**src/rtl/fetch_stage.sv**
```systemverilog
// fetch_stage: IF stage -- owns the PC, prefetches from 1-cycle imem, presents {ir, pc, valid} to ID
//   clk, reset (async active-low)
//   instr_addr/instr_stall/instr_clear -> imem, instr_in <- imem (data one cycle after issue)
//   stall_id, redirect, redirect_pc <- ID/EX; ir_ID, pc_ID, valid_ID -> ID
module fetch_stage #(
    parameter logic [31:0] pc_init = 32'h8002_0000,
    parameter int          depth   = 2
) (
    input  logic        clk,
    input  logic        reset,
    output logic [31:0] instr_addr,
    input  logic [31:0] instr_in,
    output logic        instr_stall,
    output logic        instr_clear,
    input  logic        stall_id,
    input  logic        redirect,
    input  logic [31:0] redirect_pc,
    output logic [31:0] ir_ID,
    output logic [31:0] pc_ID,
    output logic        valid_ID
);
    localparam int PW = $clog2(depth);
    localparam int CW = $clog2(depth + 1);
    logic [31:0]   pc, req_pc;
    logic          inflight;
    logic [CW-1:0] count;
    logic [PW-1:0] head, tail;
    logic [31:0]   q_ir [depth];
    logic [31:0]   q_pc [depth];
    logic          pop, push, issue;
    function automatic logic [PW-1:0] nxt(input logic [PW-1:0] p);
        return (int'(p) == depth - 1) ? '0 : p + 1'b1;
    endfunction
    // The in-flight read already owns a queue slot, so it counts toward occupancy.
    always_comb begin
        valid_ID    = count != '0;
        pop         = valid_ID & ~stall_id & ~redirect;
        push        = inflight & ~redirect;
        issue       = reset & ~redirect & (int'(count) + int'(inflight) < depth + int'(pop));
        instr_stall = ~issue;
        instr_clear = redirect;
        instr_addr  = pc;
        ir_ID       = valid_ID ? q_ir[head] : '0;
        pc_ID       = valid_ID ? q_pc[head] : '0;
    end
    always_ff @(posedge clk or negedge reset) begin
        if (!reset) begin
            pc       <= pc_init;
            req_pc   <= '0;
            inflight <= 1'b0;
            count    <= '0;
            head     <= '0;
            tail     <= '0;
            for (int i = 0; i < depth; i++) begin
                q_ir[i] <= '0;
                q_pc[i] <= '0;
            end
        end else if (redirect) begin
            pc       <= redirect_pc;
            inflight <= 1'b0;
            count    <= '0;
            head     <= '0;
            tail     <= '0;
        end else begin
            if (issue) begin
                pc     <= pc + 32'd4;
                req_pc <= pc;
            end
            inflight <= issue;
            if (push) begin
                q_ir[tail] <= instr_in;
                q_pc[tail] <= req_pc;
                tail       <= nxt(tail);
            end
            if (pop)
                head <= nxt(head);
            count <= count + CW'(push) - CW'(pop);
        end
    end
endmodule
```
**config.mk**
```make
export PLATFORM = asap7
export DESIGN_NAME = fetch_stage
export DESIGN_NICKNAME = d
export VERILOG_FILES = /design/src/rtl/fetch_stage.sv
export SDC_FILE = /design/constraint.sdc
export NUM_CORES = 1
export LEC_CHECK = 0
export ABC_CLOCK_PERIOD_IN_PS = 410
export BUFFER_PORTS_ARGS = -buffer_cell BUFx2_ASAP7_75t_R
export CORE_UTILIZATION = 45
export CORNER = BC
export CTS_BUF_LIST = BUFx16f_ASAP7_75t_R
export DETAILED_ROUTE_END_ITERATION = 16
export HOLD_SLACK_MARGIN = 5.0
export PLACE_DENSITY = 0.67
export SETUP_SLACK_MARGIN = 2.0
export SYNTH_ARGS = -nofsm -noshare
export SYNTH_HDL_FRONTEND = slang
export SYNTH_SLANG_ARGS = --single-unit
```
**constraint.sdc**
```tcl
# times in ps, capacitances in fF
create_clock -name clk -period 410 [get_ports clk]
set_clock_uncertainty 15 [all_clocks]
set_input_delay 123 -clock clk [delete_from_list [all_inputs] [get_ports clk]]
set_output_delay 123 -clock clk [all_outputs]
set_load 0.5 [all_outputs]
```
**asap7_excerpts/config.mk**
```make
# Excerpt of asap7/config.mk
# A value set with ?= is a default, which the design's own settings replace.
export DONT_USE_CELLS          = *x1p*_ASAP7* *xp*_ASAP7*
export DONT_USE_CELLS          += SDF* ICG*
export PLACE_DENSITY ?= 0.60
export MIN_ROUTING_LAYER       ?= M2
export MIN_CLK_ROUTING_LAYER   ?= M4
export MAX_ROUTING_LAYER       ?= M7
```
**asap7_excerpts/tech.lef**
```lef
# Excerpt of asap7/lef/asap7_tech_1x_201209.lef
LAYER M1
  TYPE ROUTING ;
  DIRECTION VERTICAL ;
  PITCH 0.036 ;
  WIDTH 0.018 ;
END M1
LAYER M2
  TYPE ROUTING ;
  DIRECTION HORIZONTAL ;
  WIDTH 0.018 ;
  PITCH 0.045 0.036 ;
END M2
LAYER M3
  TYPE ROUTING ;
  DIRECTION VERTICAL ;
  PITCH 0.036 ;
  WIDTH 0.018 ;
END M3
LAYER M4
  TYPE ROUTING ;
  DIRECTION HORIZONTAL ;
  PITCH 0.048 ;
  WIDTH 0.024 ;
END M4
LAYER M5
  TYPE ROUTING ;
  DIRECTION VERTICAL ;
  PITCH 0.048 ;
  WIDTH 0.024 ;
END M5
LAYER M6
  TYPE ROUTING ;
  DIRECTION HORIZONTAL ;
  PITCH 0.064 ;
  WIDTH 0.032 ;
END M6
LAYER M7
  TYPE ROUTING ;
  DIRECTION VERTICAL ;
  PITCH 0.064 ;
  WIDTH 0.032 ;
  TYPE ROUTING ;
  DIRECTION VERTICAL ;
END M7
# Excerpt of asap7/lef/asap7sc7p5t_28_R_1x_220121a.lef
SITE asap7sc7p5t
  CLASS CORE ;
  SIZE 0.054 BY 0.270 ;
END asap7sc7p5t
```
**asap7_excerpts/setRC.tcl**
```tcl
# Excerpt of asap7/setRC.tcl
# Resistance in kohm and capacitance in fF, per um of wire. Final timing uses extracted values instead.
set_layer_rc -layer M2 -resistance 4.62311E-02 -capacitance 1.84542E-01
set_layer_rc -layer M3 -resistance 3.63251E-02 -capacitance 1.53955E-01
set_layer_rc -layer M4 -resistance 2.03083E-02 -capacitance 1.89434E-01
set_layer_rc -layer M5 -resistance 1.93005E-02 -capacitance 1.71593E-01
set_layer_rc -layer M6 -resistance 1.18619E-02 -capacitance 1.76146E-01
set_layer_rc -layer M7 -resistance 1.25311E-02 -capacitance 1.47030E-01
set_wire_rc -signal -resistance 3.23151E-02 -capacitance 1.73323E-01
set_wire_rc -clock -resistance 5.13971E-02 -capacitance 1.44549E-01
```
**asap7_excerpts/cells.lib**
```liberty
/* An excerpt, not the whole library; the values are those that the flow read. It holds, for a
   selection of cell families, the type with the most instances after synthesis of run 1. It also
   covers part of the worst setup path after synthesis of run 1. Some of that path's arcs have their
   delay table, in full. Of an arc's conditions, only those that set its delay on the path are kept.
   The other tables are samples, cut to their first index points. Units and nominal conditions, the
   same in each file, are given once. Everything else is left out. */
/* asap7/lib/NLDM/asap7sc7p5t_AO_RVT_FF_nldm_211120.lib.gz */
library (asap7sc7p5t_AO_RVT_FF_nldm_211120) {
  delay_model : table_lookup;
  capacitive_load_unit (1,ff);
  leakage_power_unit : "1pW";
  time_unit : "1ps";
  voltage_unit : "1V";
  input_threshold_pct_fall : 50;
  input_threshold_pct_rise : 50;
  nom_temperature : 0;
  nom_voltage : 0.77;
  output_threshold_pct_fall : 50;
  output_threshold_pct_rise : 50;
  slew_lower_threshold_pct_fall : 10;
  slew_lower_threshold_pct_rise : 10;
  slew_upper_threshold_pct_fall : 90;
  slew_upper_threshold_pct_rise : 90;
  operating_conditions (PVT_0P77V_0C) {
    process : 1;
    temperature : 0;
    voltage : 0.77;
  }
  lu_table_template (delay_template_7x7_x1) {
    variable_1 : input_net_transition;
    variable_2 : total_output_net_capacitance;
  }
  cell (AO21x1_ASAP7_75t_R) {
    area : 0.08748;
    leakage_power () {
      value : 82.0151;
    }
    pin (Y) {
      direction : output;
      function : "(A1 * A2) + (B)";
    }
    pin (A1) {
      direction : input;
      capacitance : 0.620008;
    }
    pin (A2) {
      direction : input;
      capacitance : 0.634173;
    }
    pin (B) {
      direction : input;
      capacitance : 0.634463;
    }
  }
  cell (AOI22x1_ASAP7_75t_R) {
    area : 0.1458;
    pin (Y) {
      direction : output;
      function : "(!A1 * !B1) + (!A1 * !B2) + (!A2 * !B1) + (!A2 * !B2)";
      timing () {
        related_pin : "B1";
        timing_sense : negative_unate;
        timing_type : combinational;
        when : "(!A1 * A2 * B2)";
        cell_rise (delay_template_7x7_x1) {
          index_1 ("5, 10, 20, 40, 80, 160, 320");
          index_2 ("0.72, 1.44, 2.88, 5.76, 11.52, 23.04, 46.08");
          values ( \
            "9.34232, 11.2018, 14.8912, 22.2133, 36.8009, 65.9576, 124.232", \
            "10.5773, 12.4419, 16.1565, 23.4843, 38.0849, 67.2345, 125.506", \
            "12.6833, 14.7445, 18.5666, 25.919, 40.5605, 69.7444, 128.025", \
            "15.7451, 18.2002, 22.6703, 30.6027, 45.394, 74.5729, 132.813", \
            "20.14, 23.2298, 28.5392, 38.1786, 54.736, 84.2005, 142.739", \
            "26.7339, 30.5944, 37.344, 49.2825, 68.9387, 102.392, 162.352", \
            "37.0937, 41.9994, 50.633, 65.3284, 90.0051, 130.043, 198.994" \
          );
        }
      }
    }
    pin (A1) {
      direction : input;
      capacitance : 1.19891;
    }
    pin (A2) {
      direction : input;
      capacitance : 1.33496;
    }
    pin (B1) {
      direction : input;
      capacitance : 1.10319;
    }
    pin (B2) {
      direction : input;
      capacitance : 1.24856;
    }
  }
}
/* asap7/lib/NLDM/asap7sc7p5t_INVBUF_RVT_FF_nldm_220122.lib.gz */
library (asap7sc7p5t_INVBUF_RVT_FF_nldm_211120) {
  lu_table_template (delay_template_7x7_x1) {
    variable_1 : input_net_transition;
    variable_2 : total_output_net_capacitance;
  }
  cell (BUFx2_ASAP7_75t_R) {
    area : 0.0729;
    pin (Y) {
      direction : output;
      function : "A";
      timing () {
        related_pin : "A";
        timing_sense : positive_unate;
        timing_type : combinational;
        cell_rise (delay_template_7x7_x1) {
          index_1 ("5, 10, 20, 40, 80, 160, 320");
          index_2 ("1.44, 2.88, 5.76, 11.52, 23.04, 46.08, 92.16");
          values ( \
            "12.833, 15.1458, 19.2469, 27.0069, 42.2618, 72.6543, 133.354", \
            "14.375, 16.6819, 20.7855, 28.5441, 43.7948, 74.1835, 134.892", \
            "17.1077, 19.4002, 23.4934, 31.2509, 46.5124, 76.8973, 137.61", \
            "20.8177, 23.184, 27.2907, 35.1222, 50.3904, 80.7705, 141.482", \
            "25.6039, 28.1015, 32.3042, 40.0777, 55.4388, 85.8452, 146.558", \
            "31.6728, 34.398, 38.8072, 46.5747, 61.8341, 92.0182, 152.527", \
            "38.4882, 41.6179, 46.4592, 54.3858, 69.8277, 100.137, 160.306" \
          );
        }
      }
    }
    pin (A) {
      direction : input;
      capacitance : 0.577042;
    }
  }
  cell (INVx1_ASAP7_75t_R) {
    area : 0.04374;
    leakage_power () {
      value : 32.6162;
    }
    pin (Y) {
      direction : output;
      function : "!A";
    }
    pin (A) {
      direction : input;
      capacitance : 0.683716;
    }
  }
}
/* asap7/lib/NLDM/asap7sc7p5t_OA_RVT_FF_nldm_211120.lib.gz */
library (asap7sc7p5t_OA_RVT_FF_nldm_211120) {
  lu_table_template (delay_template_7x7_x1) {
    variable_1 : input_net_transition;
    variable_2 : total_output_net_capacitance;
  }
  cell (OA211x2_ASAP7_75t_R) {
    area : 0.11664;
    pin (Y) {
      direction : output;
      function : "(A1 * B * C) + (A2 * B * C)";
      timing () {
        related_pin : "C";
        timing_sense : positive_unate;
        timing_type : combinational;
        when : "(A1 * A2 * B)";
        cell_fall (delay_template_7x7_x1) {
          index_1 ("5, 10, 20, 40, 80, 160, 320");
          index_2 ("1.44, 2.88, 5.76, 11.52, 23.04, 46.08, 92.16");
          values ( \
            "27.1437, 30.0481, 34.6625, 42.3958, 56.3538, 83.3534, 137.074", \
            "28.6706, 31.5883, 36.2155, 43.9349, 57.895, 84.929, 138.605", \
            "31.9513, 34.8739, 39.486, 47.2416, 61.2327, 88.2592, 141.959", \
            "39.046, 41.9706, 46.5695, 54.2892, 68.2576, 95.2904, 148.977", \
            "51.105, 54.2167, 59.0118, 66.8086, 80.8461, 107.709, 161.442", \
            "68.6112, 72.0345, 77.2663, 85.5249, 99.8177, 126.838, 180.398", \
            "94.7547, 98.6063, 104.514, 113.382, 128.08, 155.176, 208.584" \
          );
        }
      }
    }
    pin (A1) {
      direction : input;
      capacitance : 0.541166;
    }
    pin (A2) {
      direction : input;
      capacitance : 0.570419;
    }
    pin (B) {
      direction : input;
      capacitance : 0.437017;
    }
    pin (C) {
      direction : input;
      capacitance : 0.447261;
    }
  }
}
/* asap7/lib/NLDM/asap7sc7p5t_SIMPLE_RVT_FF_nldm_211120.lib.gz */
library (asap7sc7p5t_SIMPLE_RVT_FF_nldm_250407) {
  power_lut_template (power_template_7x7) {
    variable_1 : input_transition_time;
    variable_2 : total_output_net_capacitance;
  }
  cell (NAND2x1_ASAP7_75t_R) {
    area : 0.08748;
    cell_leakage_power : 73.0228;
    leakage_power () {
      value : 73.0228;
    }
    pin (Y) {
      direction : output;
      function : "(!A) + (!B)";
      internal_power () {
        related_pin : "B";
        rise_power (power_template_7x7) {
          index_1 ("5, 10, 20");
          index_2 ("0.72, 1.44");
          values ( \
            "0.258992, 0.283162", \
            "0.236216, 0.257186", \
            "0.228164, 0.240709" \
          );
        }
      }
    }
    pin (A) {
      direction : input;
      capacitance : 1.07898;
    }
    pin (B) {
      direction : input;
      capacitance : 1.08055;
    }
  }
}
/* asap7/lib/NLDM/asap7sc7p5t_SEQ_RVT_FF_nldm_220123.lib */
library (asap7sc7p5t_SEQ_RVT_FF_nldm_220123) {
  power_lut_template (passive_power_template_7x1) {
    variable_1 : input_transition_time;
  }
  cell (DFFASRHQNx1_ASAP7_75t_R) {
    area : 0.37908;
    leakage_power () {
      value : 190.671;
    }
    pin (QN) {
      direction : output;
      function : "IQN";
    }
    pin (CLK) {
      direction : input;
      capacitance : 0.503152;
      internal_power () {
        when : "(!D * !RESETN * !SETN * !QN)";
        rise_power (passive_power_template_7x1) {
          index_1 ("5, 10");
          values ( \
            "0.3345, 0.32966" \
          );
        }
      }
    }
    pin (D) {
      direction : input;
      capacitance : 0.623429;
    }
    pin (RESETN) {
      direction : input;
      capacitance : 0.802909;
    }
    pin (SETN) {
      direction : input;
      capacitance : 1.16446;
    }
    ff (IQN,IQNN) {
      clear : "!SETN";
      clocked_on : "CLK";
      next_state : "!D";
      preset : "!RESETN";
    }
  }
}
```
* Cells and area after synthesis of run 1, for the excerpt's cell types
Instances and area:
- DFFASRHQNx1 | number 197, area of all instances 74.679 µm²
- NAND2x1 | number 130, area of all instances 11.372 µm²
- INVx1 | number 105, area of all instances 4.593 µm²
- AO21x1 | number 97, area of all instances 8.486 µm²
- BUFx2 | number 74, area of all instances 5.395 µm²
- OA211x2 | number 68, area of all instances 7.932 µm²
- AOI22x1 | number 2, area of all instances 0.292 µm²
- types not in the excerpt (31) | number 321, area of all instances 33.053 µm²
- all cells | number 994, area of all instances 145.800 µm²

* Slew, load and delay along the worst setup path after synthesis of run 1
Ideal clock, no wire load.
Launch: path kind input -> output, arrival at the input port 123.0 ps
Arc by arc:
- INVx1 | timing arc A->Y, edge in and out rise->fall, input slew 0.0 ps, fanout 4, load capacitance 2.25 fF, cell delay 6.7 ps
- OA211x2 | timing arc C->Y, edge in and out fall->fall, input slew 11.7 ps, fanout 2, load capacitance 2.08 fF, cell delay 30.5 ps
- AOI22x1 | timing arc B1->Y, edge in and out fall->rise, input slew 12.9 ps, fanout 10, load capacitance 6.17 fF, cell delay 25.2 ps
- BUFx2 | timing arc A->Y, edge in and out rise->rise, input slew 43.8 ps, fanout 10, load capacitance 9.63 fF, cell delay 33.0 ps
- BUFx2 | timing arc A->Y, edge in and out rise->rise, input slew 31.9 ps, fanout 10, load capacitance 7.66 fF, cell delay 28.3 ps
End of the path: data arrival time 246.8 ps, data required time 272.0 ps, slack 25.2 ps

==> out/metrics.cfg, run 1 <==
[clocking]
cts.clk_slew.worst_paths_ps = 11
insertion_delay_ps = 49
cts_resized = 0
cts_setup_buffers = 0
cts_tree = built
cts_htree_levels = 4
cts_sinks = 197
ctsLongestPathBuffers = 2
cts_buffers = 17
clockRootBuffer = BUFx16f
cts_hold_buf = 0

[floorplan]
die_x_um = 20
die_y_um = 20
io-pin-count = 167
core_area_um2 = 319
dieArea_um2 = 400
rows = 66
start_util_pct = 45.6

[critical_path]
worstReg2RegStart = count[1]
end_kind = primary output
worst-setup-path-type = reg2out
start_kind = flip-flop
crit_required_ps = 272
crit_arrival_ps = 238
cp_max_fo = 49
crit_start = count[1]

[run]
drv_cap = 0

[global_route]
grt_max_degree = 121
grt-ovfl-total = 0
grt_pass1_wl_um = 4890
track_usage_pct = 9.35
grt_pass1_vias = 9320

[logic_synthesis]
synth_compound_area_share_pct = 22.6
ys_seq_area_share_pct = 51.2
ys_ff_latch = 197
synth_top_flop_cell = DFFASRHQNx1
ys_warn_count = 1
syn_area_um2 = 146
yosysUniqueCellTypes = 38
synth_area_per_cell_um2 = 0.147
synth-xor-area-share_pct = 0.550
synth-simple-area-share_pct = 18.4
synthAdderAreaFrac_pct = 0
synth_comb_area_leader = compound AO/OA/AOI/OAI gates
synthCells = 994
async_flop_share_pct = 100

[detailed_routing]
vias = 10200
postRouteAntennaNets = 0
wl_per_cell_um = 2.09
drt_iter0_drc = 317
wl_m4_um = 332
drt_first_pass_iters = 3
drt-total-wl_um = 3070
wl_m3_um = 1450
remaining_drc_errors = 0
drt-m2-wl_um = 1200
viasPerCell = 6.97

[sta]
setup_viol = 0
tightest_slew_ps = 209
finalCritPeriodShare_pct = 91.7
min_period_ps = 376
drv_slew = 0
finalHoldViolCount = 0
slew-limit-headroom_pct = 34.8
clock.fmax_ghz = 2.66
rsz0062_at_grt = false
setup_tns_ps = 0

[layout]
area_delta_synth_final_pct = 19.3
drive_gt1_share_pct = 33.9
fin_util_pct = 54.4
antenna_cells = 0
nets = 1390

[pwr]
ir_drop_uv = 5990
p_leak_nw = 85.5
total_power_w = 0.00258
power_per_cell_area_nw_per_um2 = 14900

[hold_path]
min_path_type = reg2reg
hold_start = q_pc[62]

[run_status]
outcome = completed

[placed_design]
io_buffers = 166
place.gp.congestion = 0.550
dp_hpwl_um = 2110

-- cells in the mapped netlist, types with 2 or more instances --
library cell  number  area, um2
AND2x2            73       6.39
AND3x1             8      0.700
AND5x1             2      0.233
AO21x1            97       8.49
AO222x2            4      0.700
AO22x1            14       1.84
AO32x1             8      0.933
AOI21x1           37       4.32
AOI22x1            2      0.292
BUFx2             74       5.39
BUFx6f             2      0.292
DFFASRHQNx1      197       74.7
INVx1            105       4.59
NAND2x1          130       11.4
NOR2x1            43       3.76
NOR3x1             2      0.321
OA211x2           68       7.93
OA21x2            64       6.53
OAI21x1            6      0.700
OR2x2              7      0.612
OR3x1             19       1.66
OR3x2              2      0.204
OR4x1              9      0.919
OR5x1              4      0.467
XNOR2x2            4      0.642
-- final cells by class --
| class | count | area (um2) |
|---|---|---|
| inverters | 106 | 4.65 |
| fillers | 1735 | 146 |
| flip-flops and latches | 197 | 74.7 |
| clock inverters | 15 | 1.12 |
| well taps | 132 | 3.85 |
| repair buffers | 190 | 14.8 |
| clock buffers | 17 | 5.45 |
| multi-input cells | 613 | 60.7 |
| tie cells | 197 | 8.62 |
-- per-stage QoR --
step / setup slack (ps) / std cells / hold slack [ps] / area [um2]
2_1_floorplan: 25.2 / 1190 / 23.4 / 154
3_3_place_gp: 15.8 / 1435 / 24.5 / 167
3_5_place_dp: 14.9 / 1435 / 24.8 / 167
4_1_cts: 35.4 / 1467 / 25.0 / 174
5_1_grt: 27.4 / 1467 / 25.6 / 174
6_report: 34.0 / 1467 / 24.8 / 174
-- power by group --
group,total [W],internal (W),switching [W],leakage (nW)
registers,0.00116,0.00100,0.000163,23.4
logic,0.000716,0.000394,0.000322,55.8
clock network,0.000702,0.000396,0.000306,6.31
-- flip-flops by register name, summed over array words and instances (netlist names) --
name,cells
q_ir,64
q_pc,64
instr_addr,32
req_pc,32
count,2
head,1
inflight,1
tail,1
-- per-layer routing --
metal / global-route usage [%] / part of all wire (%) / up-vias
M7: 0 / 0 / -
M6: 0 / 0 / 0
M5: 2.33 / 2.9 / 0
M4: 3.05 / 11 / 92
M3: 17.8 / 47 / 614
M2: 22.9 / 39 / 5756
M1: - / - / 3765
-- final timing paths --
kind                             endpoint  slack (ps)  cells after the start
min in group asynchronous  instr_addr[28]          82                      2
max in group asynchronous        q_pc[34]         172                      3
max                             ir_ID[19]          34                      4
min reg2reg                      q_pc[62]          25                      1
min                              q_pc[62]          25                      1
max reg2reg                instr_addr[18]         101                      6
-- cell usage in the layout, fill, tap and decap left out, drive strengths merged, types with 14 or more instances in the layout --
cell	n
TIEHI	197
NOR2	43
AOI21	37
OA21	64
OR3	21
OA211	68
BUF	207
AO21	98
AO22	14
DFFASRHQN	197
AND2	73
INV	121
NAND2	130
-- worst max-delay path, stage by stage (launching register included) --
cell	delay, ps
DFFASRHQNx1	61
NAND2x1	13
BUFx3	35
OA211x2	48
BUFx2	14
-- kinds of logic (layout without fill, tap and decap cells) --
kind of cell,Yosys count,in the layout
flip-flops,197,197
other,1,197
XOR/XNOR,5,5
AND/OR/NAND/NOR,301,301
AO/OA/AOI/OAI,307,307
buffers and inverters,183,328
Note: power is estimated with default switching activity, not from simulation.
==> run 2: changes to the inputs <==
--- a/config.mk
+++ b/config.mk
@@ -5,7 +5,8 @@
 export SDC_FILE = /design/constraint.sdc
 export NUM_CORES = 1
 export LEC_CHECK = 0
-export ABC_CLOCK_PERIOD_IN_PS = 410
+export ABC_AREA = 1
+export ABC_CLOCK_PERIOD_IN_PS = 360
 export BUFFER_PORTS_ARGS = -buffer_cell BUFx2_ASAP7_75t_R
 export CORE_UTILIZATION = 45
 export CORNER = BC
==> constraint.sdc (replaced) <==
# times in ps, capacitances in fF
create_clock -name clk -period 360 [get_ports clk]
set_clock_uncertainty 15 [all_clocks]
set_input_delay 108 -clock clk [delete_from_list [all_inputs] [get_ports clk]]
set_output_delay 108 -clock clk [all_outputs]
set_load 0.5 [all_outputs]
==> run 2 against run 1 <==
Via count increased by 3.5%. Clock power increased by 22%. Setup slack got worse by 26 ps. First-iteration DRC count decreased by 62%. Critical path depth increased by 1. Synthesized cell count increased by 13%. Combinational power decreased by 12%. Register-to-register slack got worse by 7 ps. Final area increased by 6.5%. Sequential cell count unchanged. Worst hold slack improved by 4.1 ps. Global-route usage decreased by 0.32 points. Highest routed layer unchanged.
==> out/metrics.cfg, run 2 <==
[layout]
reg.largest.list = q_ir: 64 flops, q_pc: 64 flops  ; unchanged
nets = 1524  ; was 1390
antenna_cells = 0  ; unchanged
area_delta_synth_final_pct = 19.0  ; was 19.3%
layout_common_cells = DFFASRHQNx1, TIEHIx1, BUFx2  ; unchanged
drive_gt1_share_pct = 29.0  ; was 33.9%

[critical_path]
crit_top_cell = OA21x2
cp_slowest_cell = DFFASRHQNx1  ; unchanged
worst-path-buf-inv = 2  ; unchanged
crit_start = count[0]  ; was count[1]
max_stage_delay_ps = 52  ; was 61 ps
worstReg2RegStart = inflight  ; was count[1]
worstPathCellList = NAND2x1 > BUFx6f > OA21x2 > OA21x2 > BUFx2  ; was NAND2x1 > BUFx3 > OA211x2 > BUFx2
cp_max_fo = 65  ; was 49
end_kind = primary output  ; unchanged
crit_required_ps = 237  ; was 272 ps
worst-setup-path-type = reg2out  ; unchanged
crit_arrival_ps = 229  ; was 238 ps
crit_family = flip-flops  ; unchanged
start_kind = flip-flop  ; unchanged

[sta]
min_period_ps = 352
clock.fmax_ghz = 2.84
finalHoldViolCount = 0  ; unchanged
finalCritPeriodShare_pct = 97.7
setup_tns_ps = 0  ; unchanged
fin_ws_ps = 8.17  ; was 34.0 ps
slew-limit-headroom_pct = 47.1  ; was 34.8%
drv_slew = 0  ; unchanged
rsz0062_at_grt = false  ; unchanged
tightest_slew_ps = 169  ; was 209 ps
setup_viol = 0  ; unchanged

[floorplan]
core_area_um2 = 340  ; was 319 um2
die_y_um = 20.6  ; was 20 um
rows = 68  ; was 66
start_util_pct = 45.8  ; was 45.6%
die_x_um = 20.6  ; was 20 um
io-pin-count = 167  ; unchanged
dieArea_um2 = 424  ; was 400 um2

[detailed_routing]
remaining_drc_errors = 0  ; unchanged
viasPerCell = 6.59  ; was 6.97
drt_iter0_drc = 120  ; was 317
wl_per_cell_um = 1.96  ; was 2.09 um
vias = 10600  ; was 10200
postRouteAntennaNets = 0  ; unchanged
drt_first_pass_iters = 3  ; unchanged
drt-total-wl_um = 3150  ; was 3070 um

[pwr]
ir_drop_uv = 5750  ; was 5990 uV
p_clk_share_pct = 33.6  ; was 27.2%
p_sw_share_pct = 32.7  ; was 30.6%
p_seq_share_pct = 41.7  ; was 45.1%
p_comb_share_pct = 24.7  ; was 27.7%
p_leak_nw = 90.4  ; was 85.5 nW
power_per_cell_area_nw_per_um2 = 13800  ; was 14900 nW/um2
intPower_w = 0.00172  ; was 0.00179 W
p_switching_w = 0.000832  ; was 0.000791 W

[logic_synthesis]
synthCells = 1120  ; was 994
syn_area_um2 = 156  ; was 146 um2
yosys.cell_count.top_type = DFFASRHQNx1  ; unchanged
ys_warn_count = 1  ; unchanged
yosys.area.top_type = DFFASRHQNx1  ; unchanged
yosysUniqueCellTypes = 28  ; was 38
ys_ff_latch = 197  ; unchanged
synth_top_flop_cell = DFFASRHQNx1  ; unchanged
synth_commonest_cells = DFFASRHQNx1, INVx1, NOR2x1  ; was DFFASRHQNx1, NAND2x1, INVx1
yosysTopAreaCellShare_pct = 48.0  ; was 51.2%
synth_area_per_cell_um2 = 0.139  ; was 0.147 um2
netlist_top_cells_area = DFFASRHQNx1, NOR2x1, AO21x1  ; was DFFASRHQNx1, NAND2x1, AO21x1
ys_seq_area_share_pct = 48.0  ; was 51.2%
async_flop_share_pct = 100  ; unchanged

[global_route]
use_m4_pct = 2.23  ; was 3.05%
track_usage_pct = 9.04  ; was 9.35%
busiest_layer = M2  ; unchanged
grt-ovfl-total = 0  ; unchanged
grt_max_degree = 108  ; was 121
grt_use_m3_pct = 17.4  ; was 17.8%
grt_pass1_vias = 9609  ; was 9320
grt.m2_usage_pct = 22.7  ; was 22.9%
grt_pass1_wl_um = 5000  ; was 4890 um

[placed_design]
io_buffers = 166  ; unchanged
place.gp.congestion = 0.541  ; was 0.550
pre_cts_ws_ps = 30.9  ; was 14.9 ps
dp_hpwl_um = 2230  ; was 2110 um

[clocking]
cts_buffers = 17  ; unchanged
cts.clk_slew.worst_paths_ps = 13  ; was 11 ps
cts_sinks = 197  ; unchanged
cts_resized = 0  ; unchanged
clockRootBuffer = BUFx16f  ; unchanged
insertion_delay_ps = 50  ; was 49 ps
cts_hold_buf = 0  ; unchanged
cts_tree = built  ; unchanged
cts_htree_levels = 4  ; unchanged
cts_setup_buffers = 0  ; unchanged
ctsLongestPathBuffers = 2  ; unchanged

[hold_path]
min_path_type = reg2reg  ; unchanged
hold_start = instr_addr[4]  ; was q_pc[62]

[run]
drv_cap = 0  ; unchanged

[run_status]
outcome = completed  ; unchanged

[run 2: final cells by class]
cell class | instances | area [um2]
Tap cell | 136 | 3.97
Sequential cell | 197 | 74.7
Clock inverter | 15 | 2.87
Clock buffer | 17 | 5.45
Timing Repair Buffer | 193 | 15.0
Tie cell | 197 | 8.62
Fill cell | 1832 | 155
Multi-Input combinational cell | 698 | 67.9
Inverter | 152 | 6.77
[run 2: worst register-to-register path: cells and delay by family, from the launching register on]
kind            cells  stage delay (ps)
xor+xnor            1               45
buf+inv             2               59
flops               1               58
simple gates        3               47
compound gates      2               26
[run 2: logic make-up after synthesis]
family                    count (synthesis)  share of synthesized area, %
AOI/OAI and AO/OA                       342                          22.2
and+or+nand+nor                         338                          19.6
buffers and inverters                   224                          8.38
DFF                                     197                          48.0
xor gates and xnor gates                 18                          1.85
other                                     1                        0.0281
[run 2: path summary, 6_finish.rpt]
check | end | slack [ps] | depth (start not counted)
setup / recovery | pc_ID[30] | 8 | 5
hold / removal | instr_addr[4] | 29 | 1
setup reg to reg | instr_addr[2] | 94 | 8
hold reg to reg | instr_addr[4] | 29 | 1
max in group asynchronous | inflight | 143 | 3
min in group asynchronous | tail | 76 | 2
[run 2: power groups by stage]
stage / sequential, W / clock, W / combinational [W]
floorplan: 0.00106 / 0 / 0.000517
global placement: 0.00108 / 0 / 0.000624
detailed placement: 0.00108 / 0 / 0.000629
CTS: 0.00106 / 0.000862 / 0.000633
global route: 0.00107 / 0.000887 / 0.000666
finish: 0.00106 / 0.000856 / 0.000630
[run 2: routing by layer]
layer  vias up  wire length, um
M6           0                0
M7           -                0
M4          81              285
M3         559             1490
M2        5899             1300
M5           0               74
M1        4043                -
[run 2: through the flow]
step	instance area, um2	cells	total power [W]	utilization (%)	hold WS [ps]
after CTS	185	1605	0.00256	54.5	29.3
after floorplan	164	1316	0.00158	-	27.5
after detailed placement	177	1573	0.00171	52.0	29.1
after global placement	177	1573	0.00170	52.0	28.6
final	185	1605	0.00255	54.5	29.0
after global routing	185	1605	0.00263	54.5	30.5
==> run 3: changes to the inputs <==
--- a/config.mk
+++ b/config.mk
@@ -5,9 +5,9 @@
 export SDC_FILE = /design/constraint.sdc
 export NUM_CORES = 1
 export LEC_CHECK = 0
-export ABC_AREA = 1
 export ABC_CLOCK_PERIOD_IN_PS = 360
 export BUFFER_PORTS_ARGS = -buffer_cell BUFx2_ASAP7_75t_R
+export CORE_MARGIN = 1
 export CORE_UTILIZATION = 45
 export CORNER = BC
 export CTS_BUF_LIST = BUFx16f_ASAP7_75t_R
==> run 3 against run 2 <==
Count of clock-buffer cells in the layout stayed put. Final cell count is 8.8% lower. Via count is 4.9% lower. Sequential power is 25% higher. Sequential cell count stayed put. Clock power is 7.0% lower. Sequential share of layout area is 2.7 points higher. Critical path depth is 1 lower. Total power is 15% higher. Critical endpoint is now pc_ID[5]. Largest cell class unchanged.
==> out/metrics.cfg, run 3 (synthesized netlist as in run 1, its figures left out) <==
[global_route]
grt_max_degree = 129  ; was 108
grt_pass1_vias = 9277  ; was 9609
track_usage_pct = 9.29  ; was 9.04%
grt-ovfl-total = 0  ; unchanged
grt_pass1_wl_um = 4860  ; was 5000 um

[sta]
min_period_ps = 341  ; was 352 ps
tightest_slew_ps = 271  ; was 169 ps
hold-worst-slack_ps = 24.4  ; was 29.0 ps
rsz0062_at_grt = false  ; unchanged
drv_slew = 0  ; unchanged
finalHoldViolCount = 0  ; unchanged
finalCritPeriodShare_pct = 94.6  ; was 97.7%
slew-limit-headroom_pct = 15.5  ; was 47.1%
setup_viol = 0  ; unchanged
clock.fmax_ghz = 2.93  ; was 2.84 GHz
setup_tns_ps = 0  ; unchanged

[hold_path]
hold_start = q_pc[62]  ; was instr_addr[4]
min_path_type = reg2reg  ; unchanged
hold_depth = 1  ; unchanged
hold_path_end = q_pc[62]  ; was instr_addr[4]

[clocking]
cts_hold_buf = 0  ; unchanged
cts_tree = built  ; unchanged
clockRootBuffer = BUFx16f  ; unchanged
ctsLongestPathBuffers = 2  ; unchanged
insertion_delay_ps = 49  ; was 50 ps
cts_resized = 0  ; unchanged
cts.clk_slew.worst_paths_ps = 11  ; was 13 ps
cts_buffers = 17  ; unchanged
cts_htree_levels = 4  ; unchanged
cts_sinks = 197  ; unchanged
cts_setup_buffers = 0  ; unchanged

[floorplan]
die_x_um = 20  ; was 20.6 um
start_util_pct = 45.6  ; was 45.8%
die_y_um = 20  ; was 20.6 um
dieArea_um2 = 400  ; was 424 um2
rows = 66  ; was 68
core_area_um2 = 319  ; was 340 um2
io-pin-count = 167  ; unchanged

[layout]
n_fill_cell = 1704  ; was 1832
antenna_cells = 0  ; unchanged
drive_gt1_share_pct = 33.5  ; was 29.0%
reg.largest.list = q_ir: 64 flops, q_pc: 64 flops  ; unchanged
nets = 1387  ; was 1524
area_delta_synth_final_pct = 19.2  ; was 19.0%
layout_common_cells = DFFASRHQNx1, TIEHIx1, BUFx2  ; unchanged

[critical_path]
crit_required_ps = 237  ; about the same
start_kind = flip-flop  ; unchanged
crit_arrival_ps = 218  ; was 229 ps
crit_start = count[1]  ; was count[0]
r2r_slack_ps = 98  ; was 94 ps
crit_family = flip-flops  ; unchanged
worst-path-buf-inv = 2  ; unchanged
max_stage_delay_ps = 62  ; was 52 ps
worstPathCellList = NAND2x1 > BUFx3 > OA211x2 > BUFx2  ; was NAND2x1 > BUFx6f > OA21x2 > OA21x2 > BUFx2
worst-setup-path-type = reg2out  ; unchanged
worstRegToRegCells = 5  ; was 8
cp_slowest_cell = DFFASRHQNx1  ; unchanged
worstReg2RegStart = instr_addr[2]  ; was inflight
cp_max_fo = 38  ; was 65
end_kind = primary output  ; unchanged
r2r_end = instr_addr[18]  ; was instr_addr[2]

[run]
drv_cap = 0  ; unchanged

[detailed_routing]
drt_iter0_drc = 218  ; was 120
remaining_drc_errors = 0  ; unchanged
wl_m3_um = 1440  ; was 1490 um
wl_m4_um = 315  ; was 285 um
drt_first_pass_iters = 4  ; was 3
drt-total-wl_um = 3030  ; was 3150 um
viasPerCell = 6.88  ; was 6.59
drt-m2-wl_um = 1190  ; was 1300 um
vias = 10100  ; was 10600
wl_per_cell_um = 2.07  ; was 1.96 um
postRouteAntennaNets = 0  ; unchanged

[placed_design]
place.gp.congestion = 0.546  ; was 0.541
io_buffers = 166  ; unchanged
dp_hpwl_um = 2060  ; was 2230 um

[run_status]
outcome = completed  ; unchanged

[pwr]
ir_drop_uv = 6620  ; was 5750 uV
power_per_cell_area_nw_per_um2 = 16900  ; was 13800 nW/um2
p_leak_nw = 85.1  ; was 90.4 nW

[run 3: cell count changes in the layout (fill, tap and decap cells not counted), moves of 9 or more]
cell	previous run	this run
NAND2x1	105	130
OA21x2	97	64
AO21x1	137	97
OR3x1	1	19
INVx1	146	109
OA211x2	31	68
OAI21x1	43	6
OR4x1	0	9
AND3x1	41	6
AO22x1	0	14
XOR2x2	18	1
NOR2x1	138	43
AND2x2	38	73
[run 3: layout make-up]
| class | instances | area (um2) | area share [%] |
|---|---|---|---|
| Timing Repair Buffer | 187 | 14.6 | 8.37 |
| Clock buffer | 17 | 5.45 | 3.14 |
| Tap cell | 132 | 3.85 | 2.21 |
| Inverter | 106 | 4.65 | 2.68 |
| Multi-Input combinational cell | 613 | 60.7 | 34.9 |
| Clock inverter | 14 | 1.30 | 0.747 |
| Tie cell | 197 | 8.62 | 4.96 |
| Sequential cell | 197 | 74.7 | 43.0 |
[run 3: layer usage]
metal  track usage [%]  up-vias  share of wire [%]
M1                   -     3758                  -
M2                22.3     5636                 39
M3                18.1      591                 48
M4                3.15       83                 10
M5                2.23        0                2.8
M6                   0        0                  0
M7                   0        -                  0
[run 3: power breakdown]
part           leakage [nW]  switching, W  total, W  internal [W]
Clock                  6.31      0.000345  0.000796      0.000451
Sequential             23.4      0.000182   0.00132       0.00114
Combinational          55.4      0.000369  0.000817      0.000448
[run 3: how the worst max path moves through the flow]
stage,endpoint,slack [ps],cells past startpoint
2_1_floorplan,instr_stall,5,5
3_3_place_gp,instr_stall,24,5
3_5_place_dp,instr_stall,24,5
4_1_cts,pc_ID[5],13,4
5_1_grt,ir_ID[30],11,4
6_report,pc_ID[5],19,4
[run 3: per-stage QoR]
step	instances	util (%)	instance area, um2	setup slack, ps	power (W)
after floorplan	1190	-	154	5.25	0.00199
after global placement	1432	52.3	167	24.0	0.00214
after CTS	1463	54.4	174	13.0	0.00295
final	1463	54.4	174	19.3	0.00294
after detailed placement	1432	52.3	167	23.8	0.00216
after global routing	1463	54.4	174	10.8	0.00303
